File: src/rtl/mcdf_pkg.sv
// Shared definitions for the MCDF control register block.
// Holds the command encoding, the register address map, the RW reset value
// and the RW field bit positions used by the top and the per-channel slice.
package mcdf_pkg;

    typedef enum logic [1:0] {
        CMD_IDLE = 2'b00,
        CMD_RD   = 2'b01,
        CMD_WR   = 2'b10,
        CMD_RSV  = 2'b11
    } cmd_e;

    localparam logic [7:0] ADDR_SLV0_RW = 8'h00;
    localparam logic [7:0] ADDR_SLV1_RW = 8'h04;
    localparam logic [7:0] ADDR_SLV2_RW = 8'h08;
    localparam logic [7:0] ADDR_SLV0_RO = 8'h10;
    localparam logic [7:0] ADDR_SLV1_RO = 8'h14;
    localparam logic [7:0] ADDR_SLV2_RO = 8'h18;

    localparam int RW_BITS  = 6;
    localparam int EN_BIT   = 0;
    localparam int PRIO_LSB = 1;
    localparam int PRIO_MSB = 2;
    localparam int LEN_LSB  = 3;
    localparam int LEN_MSB  = 5;

    localparam logic [RW_BITS-1:0] RW_RST = 6'h07;

endpackage

File: src/rtl/ctrl_reg_slice.sv
// One channel's registers: the 6-bit RW control register and the 8-bit
// RO margin sample, with the decoded en/prio/len fields taken from the flops.
// Ports: clk, rstn, wr_en/wdata (RW update), margin (sampled every cycle),
// rw_q/ro_q (register contents), en/prio/len (decoded fields).
module ctrl_reg_slice
    import mcdf_pkg::*;
(
    input  logic               clk,
    input  logic               rstn,
    input  logic               wr_en,
    input  logic [RW_BITS-1:0] wdata,
    input  logic [7:0]         margin,
    output logic [RW_BITS-1:0] rw_q,
    output logic [7:0]         ro_q,
    output logic               en,
    output logic [1:0]         prio,
    output logic [2:0]         len
);

    always_ff @(posedge clk or negedge rstn) begin
        if (!rstn) begin
            rw_q <= RW_RST;
            ro_q <= '0;
        end else begin
            ro_q <= margin;
            if (wr_en) begin
                rw_q <= wdata;
            end
        end
    end

    assign en   = rw_q[EN_BIT];
    assign prio = rw_q[PRIO_MSB:PRIO_LSB];
    assign len  = rw_q[LEN_MSB:LEN_LSB];

endmodule

File: src/rtl/ctrl_regs.sv
// Control/status register block for three channels, one command per cycle.
// Ports: clk, rstn, cmd/cmd_addr/cmd_data_w (command in), cmd_data_r
// (registered read data), cmd_err (error pulse), slvN_margin in,
// slvN_en/prio/len out.
module ctrl_regs
    import mcdf_pkg::*;
#(
    parameter int ADDR_WIDTH = 8,
    parameter int DATA_WIDTH = 32
) (
    input  logic                  clk,
    input  logic                  rstn,
    input  logic [1:0]            cmd,
    input  logic [ADDR_WIDTH-1:0] cmd_addr,
    input  logic [DATA_WIDTH-1:0] cmd_data_w,
    output logic [DATA_WIDTH-1:0] cmd_data_r,
    output logic                  cmd_err,
    input  logic [7:0]            slv0_margin,
    input  logic [7:0]            slv1_margin,
    input  logic [7:0]            slv2_margin,
    output logic                  slv0_en,
    output logic                  slv1_en,
    output logic                  slv2_en,
    output logic [1:0]            slv0_prio,
    output logic [1:0]            slv1_prio,
    output logic [1:0]            slv2_prio,
    output logic [2:0]            slv0_len,
    output logic [2:0]            slv1_len,
    output logic [2:0]            slv2_len
);

    logic [2:0]         hit_rw;
    logic [2:0]         hit_ro;
    logic               is_rd;
    logic               is_wr;
    logic               is_rsv;
    logic [RW_BITS-1:0] rw_q [3];
    logic [7:0]         ro_q [3];
    logic [7:0]         margin [3];
    logic [DATA_WIDTH-1:0] rd_val;
    logic               rd_hit;

    // Only the low six write-data bits are ever stored.
    logic unused_wdata;
    assign unused_wdata = ^cmd_data_w[DATA_WIDTH-1:RW_BITS];

    assign margin[0] = slv0_margin;
    assign margin[1] = slv1_margin;
    assign margin[2] = slv2_margin;

    assign is_rd  = (cmd == CMD_RD);
    assign is_wr  = (cmd == CMD_WR);
    assign is_rsv = (cmd == CMD_RSV);

    assign hit_rw[0] = (cmd_addr == ADDR_WIDTH'(ADDR_SLV0_RW));
    assign hit_rw[1] = (cmd_addr == ADDR_WIDTH'(ADDR_SLV1_RW));
    assign hit_rw[2] = (cmd_addr == ADDR_WIDTH'(ADDR_SLV2_RW));
    assign hit_ro[0] = (cmd_addr == ADDR_WIDTH'(ADDR_SLV0_RO));
    assign hit_ro[1] = (cmd_addr == ADDR_WIDTH'(ADDR_SLV1_RO));
    assign hit_ro[2] = (cmd_addr == ADDR_WIDTH'(ADDR_SLV2_RO));

    always_comb begin
        rd_val = '0;
        rd_hit = 1'b1;
        unique case (1'b1)
            hit_rw[0]: rd_val = DATA_WIDTH'(rw_q[0]);
            hit_rw[1]: rd_val = DATA_WIDTH'(rw_q[1]);
            hit_rw[2]: rd_val = DATA_WIDTH'(rw_q[2]);
            hit_ro[0]: rd_val = DATA_WIDTH'(ro_q[0]);
            hit_ro[1]: rd_val = DATA_WIDTH'(ro_q[1]);
            hit_ro[2]: rd_val = DATA_WIDTH'(ro_q[2]);
            default:   rd_hit = 1'b0;
        endcase
    end

    always_ff @(posedge clk or negedge rstn) begin
        if (!rstn) begin
            cmd_data_r <= '0;
            cmd_err    <= 1'b0;
        end else begin
            if (is_rd) begin
                cmd_data_r <= rd_hit ? rd_val : '0;
            end
            cmd_err <= (is_wr && (hit_rw == 3'b000))
                     || (is_rd && !rd_hit)
                     || is_rsv;
        end
    end

    logic         en_v   [3];
    logic [1:0]   prio_v [3];
    logic [2:0]   len_v  [3];

    for (genvar i = 0; i < 3; i++) begin : g_slice
        ctrl_reg_slice u_slice (
            .clk    (clk),
            .rstn   (rstn),
            .wr_en  (is_wr && hit_rw[i]),
            .wdata  (cmd_data_w[RW_BITS-1:0]),
            .margin (margin[i]),
            .rw_q   (rw_q[i]),
            .ro_q   (ro_q[i]),
            .en     (en_v[i]),
            .prio   (prio_v[i]),
            .len    (len_v[i])
        );
    end

    assign slv0_en   = en_v[0];
    assign slv1_en   = en_v[1];
    assign slv2_en   = en_v[2];
    assign slv0_prio = prio_v[0];
    assign slv1_prio = prio_v[1];
    assign slv2_prio = prio_v[2];
    assign slv0_len  = len_v[0];
    assign slv1_len  = len_v[1];
    assign slv2_len  = len_v[2];

endmodule

File: config.mk
export PLATFORM = asap7
export DESIGN_NAME = ctrl_regs
export DESIGN_NICKNAME = d
export VERILOG_FILES = /design/src/rtl/mcdf_pkg.sv /design/src/rtl/ctrl_reg_slice.sv /design/src/rtl/ctrl_regs.sv
export SDC_FILE = /design/constraint.sdc
export NUM_CORES = 1
export LEC_CHECK = 0
export BUFFER_PORTS_ARGS = -buffer_cell BUFx2_ASAP7_75t_R
export CORE_UTILIZATION = 44
export CORNER = TC
export CTS_CLUSTER_DIAMETER = 50
export CTS_CLUSTER_SIZE = 14
export DETAILED_ROUTE_END_ITERATION = 8
export PLACE_DENSITY = 0.81
export SYNTH_ARGS = -nofsm -noshare
export SYNTH_HDL_FRONTEND = slang
export SYNTH_SLANG_ARGS = --single-unit
File: constraint.sdc
# times in ps, capacitances in fF
create_clock -name clk -period 233 [get_ports clk]
set_input_delay 46.6 -clock clk [delete_from_list [all_inputs] [get_ports clk]]
set_output_delay 46.6 -clock clk [all_outputs]
set_load 5 [all_outputs]
==> flow_summary.json, run 1 <==
{
  "status": "finished clean",
  "die_y_um": 10.9,
  "required_ps": 186,
  "drt_pre_antenna_iters": 4,
  "rsz0062_at_grt": "true",
  "preCtsSetupSlack_ps": -31.9,
  "hp-class": "primary input to async pin",
  "clock_power_share_pct": 27.1,
  "postRouteAntennaNets": 0,
  "cellLeakagePower_nw": 38.5,
  "clock-root-buffer": "BUFx2",
  "finalSetupViolCount": 0,
  "num_vias": 2737,
  "irDropWorstVdd_mv": 2.96,
  "syn_inst": 225,
  "grt_overflow": 0,
  "layout_setup_ws_ps": 6.16,
  "clk-insertion-delay-late_ps": 60,
  "grt_pass1_vias": 2655,
  "clockBufferDepth": 2,
  "synth_compound_area_share_pct": 18.5,
  "synth-seq-cells": 51,
  "setup-tns-final_ps": 0,
  "path_class": "flop to output port",
  "area_growth_syn_to_layout_pct": 43.2,
  "synth_cell_type_count": 23,
  "ctsHtreeMaxLevel": 2,
  "finalCritPeriodShare_pct": 97.4,
  "grt_pass1_wl_um": 1220,
  "crit_fanout": 2,
  "ys_warn_count": 1,
  "p_int_uw": 306,
  "post_route_cells_drive_above_1_share_pct": 52.0,
  "synthXorXnorAreaFrac_pct": 0,
  "syn_area_um2": 34.5,
  "drt_iter0_drc": 63,
  "cts_buffers": 5,
  "synth_fa_ha_area_share_pct": 0,
  "start_kind": "flop",
  "viasPerCell": 5.64,
  "design.core.area_um2": 76.0,
  "gp_congestion": 0.544,
  "finClkSkew_ps": 7.00,
  "wire_per_inst_um": 1.61,
  "hold_violations": 0,
  "boundaryPins": 119,
  "p_total_uw": 463,
  "worstMarginPinSlew_ps": 134,
  "remaining_drc_errors": 0,
  "p_sw_uw": 156,
  "seq_power_share_pct": 48.3,
  "synth.avg_cell_area_um2": 0.153,
  "cts.sinks": 51,
  "placementRows": 32,
  "routed_wl_um": 779,
  "synth_simple_gate_area_share_pct": 14.2,
  "track_usage_pct": 8.13,
  "hold_ws_ps": 0.257,
  "worstPathArrival_ps": 180,
  "io_buffers": 68,
  "max_freq_mhz": 4410,
  "start_util_pct": 45.3,
  "powerDensity_nw_per_um2": 9370,
  "clk_pin_slew_ps": 48,
  "max_cap_viol_count": 0,
  "slew_headroom_pct": 58.1,
  "combPwrFrac_pct": 24.6,
  "crit_path_end_kind": "output port",
  "cts_tree": "built",
  "grt_max_degree": 28,
  "die_area_um2": 118,
  "fp.dieW_um": 10.9,
  "antenna-diode-count": 0,
  "synth_comb_area_leader": "compound AO/OA/AOI/OAI gates",
  "p_sw_share_pct": 33.8,
  "min_period_ps": 227,
  "hpwl_um": 591,
  "synth_seq_area_share_pct": 56.1,
  "slew_violations": 0,
  "nets": 488
}
[cells in the final DEF, fill, tap and decap left out, drive strengths merged]
cell type    n
DFFASRHQN   51
OR5          1
OA21        16
TIEHI       51
AND4         1
AND2        15
INV         33
OA22         8
OA222        2
NOR2         1
OA211        7
OA33         3
AOI21        5
NAND2       14
BUF        152
OR4          3
TIELO       24
OR3         10
AOI22        3
OR2         10
AO21        11
[critical path, cell delays in order, from the launching register on]
cell,delay (ps)
DFFASRHQNx1,73
INVx1,17
BUFx2,30
[logic make-up after synthesis]
logic type	count (synthesis)
AOI/OAI and AO/OA	55
buffers and inverters	62
DFF	51
other	2
and+or+nand+nor	55
[layout make-up]
class | count | area, um^2
clock buffer | 6 | 0.539
tap | 64 | 1.87
tie | 75 | 3.28
fill | 406 | 26.7
clock inverter | 2 | 0.190
sequential | 51 | 19.3
inverter | 31 | 1.36
timing repair buffer | 146 | 11.2
multi-input combinational | 110 | 11.6
[synthesized netlist by cell type]
master	instances	area, um^2
AND2x2	15	1.31
OA222x2	2	0.350
BUFx3	1	0.0875
OR2x2	10	0.875
TIELOx1	1	0.0437
TIEHIx1	1	0.0437
AOI22x1	3	0.437
OR4x1	3	0.306
AOI21x1	5	0.583
DFFASRHQNx1	51	19.3
NAND2x1	14	1.22
BUFx6f	2	0.292
OA33x2	3	0.437
AND4x1	1	0.102
OA21x2	16	1.63
OA211x2	7	0.816
INVx1	31	1.36
OR3x1	10	0.875
BUFx2	28	2.04
OA22x2	8	1.17
OR5x1	1	0.117
AO21x1	11	0.962
NOR2x1	1	0.0875
[repair_timing]
| item | CTS | global route |
|---|---|---|
| hold endpoints to repair | 24 | 10 |
| setup buffers | 3 | 7 |
| hold buffers | 48 | 6 |
| setup endpoints to repair | 4 | 10 |
| gates resized for setup | 1 | 5 |
[per-stage QoR]
stage / instance area (um^2) / utilization [%] / std cells
floorplan: 38.4 / - / 298
global placement: 43.7 / 57.5 / 413
detailed placement: 43.7 / 57.5 / 413
CTS: 48.2 / 63.4 / 472
global route: 49.4 / 64.9 / 485
finish: 49.4 / 64.9 / 485
[per-layer routing]
| layer | track usage [%] | up-vias | wire length [um] |
|---|---|---|---|
| M1 | - | 1034 | - |
| M2 | 16.5 | 1383 | 245 |
| M3 | 16.6 | 251 | 386 |
| M4 | 2.24 | 69 | 89 |
| M5 | 4.65 | 0 | 59 |
| M6 | 0 | 0 | 0 |
| M7 | 0 | - | 0 |
[power by group through the flow]
| stage | combinational [mW] | sequential [mW] | clock (mW) |
|---|---|---|---|
| global route | 0.119 | 0.225 | 0.134 |
| finish | 0.114 | 0.224 | 0.125 |
| global placement | 0.0937 | 0.232 | 0 |
| floorplan | 0.0680 | 0.231 | 0 |
| CTS | 0.109 | 0.224 | 0.127 |
| detailed placement | 0.0947 | 0.232 | 0 |
[path summary, 6_finish.rpt]
path	from	depth (start not counted)	to	slack, ps
max	g_slice[2].u_slice.rw_q[4]	2	slv2_len[1]	6
min	rstn	1	g_slice[1].u_slice.ro_q[1]	0.3
max reg2reg	g_slice[2].u_slice.rw_q[5]	5	cmd_data_r[5]	27
min reg2reg	cmd_data_r[7]	1	cmd_data_r[7]	55
max in group asynchronous	rstn	2	g_slice[1].u_slice.rw_q[5]	147
min in group clk	slv1_margin[2]	3	g_slice[1].u_slice.ro_q[2]	11
[registers in the layout, summed over array words and instances, names as in the netlist]
name                  cells
g_slice.u_slice.ro_q     24
cmd_data_r                8
g_slice.u_slice.rw_q     18
cmd_err                   1
Note: power is estimated with default switching activity, not from simulation.
==> run 2: changes to the inputs <==
- CORE_UTILIZATION: 44 -> 30
- PLACE_DENSITY: 0.81 -> 0.6
==> flow_summary.json, run 2 (synthesis gave the netlist of run 1 again) <==
{
  "cp_num_cells": 2,
  "drt_pre_antenna_iters": 4,
  "place_inst": 429,
  "multi_input_area_um2": 11.6,
  "irDropWorstVdd_mv": 4.32,
  "r2r_setup_slack_ps": 32,
  "wl_m3_um": 379,
  "finalSetupViolCount": 0,
  "regMostFlops": "g_slice.u_slice.ro_q",
  "hold_violations": 0,
  "clk-insertion-delay-late_ps": 59,
  "remaining_drc_errors": 0,
  "cp_slowest_stage_delay_ps": 76,
  "placementRows": 39,
  "clock-root-buffer": "BUFx4",
  "cts.sinks": 51,
  "critical_path.top_delay_family": "flip-flops",
  "grt_pass1_vias": 2591,
  "start_kind": "flop",
  "design.core.area_um2": 113,
  "track_usage_pct": 6.03,
  "crit_fanout": 3,
  "max_freq_mhz": 4400,
  "final_common_cell": "BUFx2",
  "cts_buffers": 5,
  "hold_path_depth": 2,
  "crit_path_end_kind": "output port",
  "final_cell_mix": "114 x BUFx2, 51 x DFFASRHQNx1, 51 x TIEHIx1, 31 x INVx1, 24 x TIELOx1",
  "post_route_cells_drive_above_1_share_pct": 50.7,
  "boundaryPins": 119,
  "min_period_ps": 227,
  "n_fill_cell": 559,
  "top_layer": "M5",
  "io_buffers": 68,
  "rr_worst_depth": 5,
  "finalCritPeriodShare_pct": 97.5,
  "powerDensity_nw_per_um2": 9580,
  "crit_slowest_cell": "DFFASRHQNx1",
  "status": "finished clean",
  "hpwl_um": 627,
  "postRouteAntennaNets": 0,
  "crit_buf_inv": 2,
  "cellLeakagePower_nw": 37.3,
  "num_vias": 2676,
  "path_class": "flop to output port",
  "crit_chain": "INVx1, BUFx2",
  "cts_tree": "built",
  "required_ps": 186,
  "fp.dieW_um": 12.7,
  "setup-tns-final_ps": 0,
  "routed_wl_um": 797,
  "grt_overflow": 0,
  "largest_reg_flops": 24,
  "die_y_um": 12.7,
  "wl_m4_um": 80,
  "clk_pin_slew_ps": 29,
  "worstPathArrival_ps": 180,
  "drt_iter0_drc": 57,
  "nets": 477,
  "ctsHtreeMaxLevel": 2,
  "grt_max_degree": 17,
  "max_cap_viol_count": 0,
  "slew_headroom_pct": 71.9,
  "stdcell_area_um2": 49.0,
  "wire_per_inst_um": 1.63,
  "placed_cell_area_um2": 44.4,
  "antenna-diode-count": 0,
  "die_area_um2": 162,
  "drt-m2-wl_um": 276,
  "rsz0062_at_grt": "false",
  "gp_congestion": 0.526,
  "start_util_pct": 30.6,
  "viasPerCell": 5.48,
  "stdcell_count": 488,
  "seq_area_um2": 19.3,
  "area_growth_syn_to_layout_pct": 42.0,
  "clockBufferDepth": 2,
  "worstMarginPinSlew_ps": 89.9,
  "largest_registers": "g_slice.u_slice.ro_q (24), g_slice.u_slice.rw_q (18), cmd_data_r (8)",
  "finClkSkew_ps": 4.39,
  "hp-class": "primary input to flop",
  "slew_violations": 0,
  "grt_pass1_wl_um": 1240
}
==> run 2: cell types whose count changed in the layout (fill, tap and decap cells not counted), sizes merged <==
| cell | change |
|---|---|
| BUF | -11 |
==> run 2: what timing repair did <==
| action | 4_1_cts | 5_1_grt |
|---|---|---|
| setup buffers | 0 | 5 |
| setup endpoints to repair | 0 | 4 |
| endpoints found under the hold margin | 36 | 6 |
| hold buffers | 40 | 6 |
| gates resized for setup | 0 | 1 |
==> run 2: final timing paths <==
check | endpoint | startpoint
min in group asynchronous | g_slice[0].u_slice.rw_q[5] | rstn
hold reg to reg | cmd_data_r[2] | cmd_data_r[2]
setup reg to reg | cmd_data_r[5] | g_slice[2].u_slice.rw_q[5]
hold / removal | g_slice[2].u_slice.ro_q[5] | slv2_margin[5]
setup / recovery | slv0_len[1] | g_slice[0].u_slice.rw_q[4]
max in group asynchronous | g_slice[1].u_slice.ro_q[7] | rstn
==> run 2: per-layer routing <==
metal  track usage [%]  vias to the layer above
M1                   -                     1012
M2                12.8                     1401
M3                11.7                      199
M4                2.32                       64
M5                2.98                        0
M6                   0                        0
M7                   0                        -
==> run 2: cell type report <==
cell class,count,share of cell area [%]
clock buffers,6,1.19
flip-flops and latches,51,39.5
multi-input cells,110,23.7
inverters,31,2.77
tie cells,75,6.70
well taps,78,4.64
repair buffers,135,21.1
clock inverters,2,0.417
==> run 2: metrics by stage <==
stage	setup WS [ps]	total power, mW	hold slack, ps	util [%]
after global routing	0.167	0.484	0.0369	43.5
after global placement	-35.9	0.327	52.0	39.4
after CTS	0.109	0.469	0.329	42.7
after detailed placement	-36.2	0.328	52.1	39.4
final	5.91	0.469	2.79	43.5
after floorplan	-19.6	0.299	19.9	-
==> run 2: power by group <==
| group | internal (mW) | switching (mW) |
|---|---|---|
| combinational | 0.0461 | 0.0639 |
| sequential | 0.217 | 0.00784 |
| clock | 0.0489 | 0.0848 |
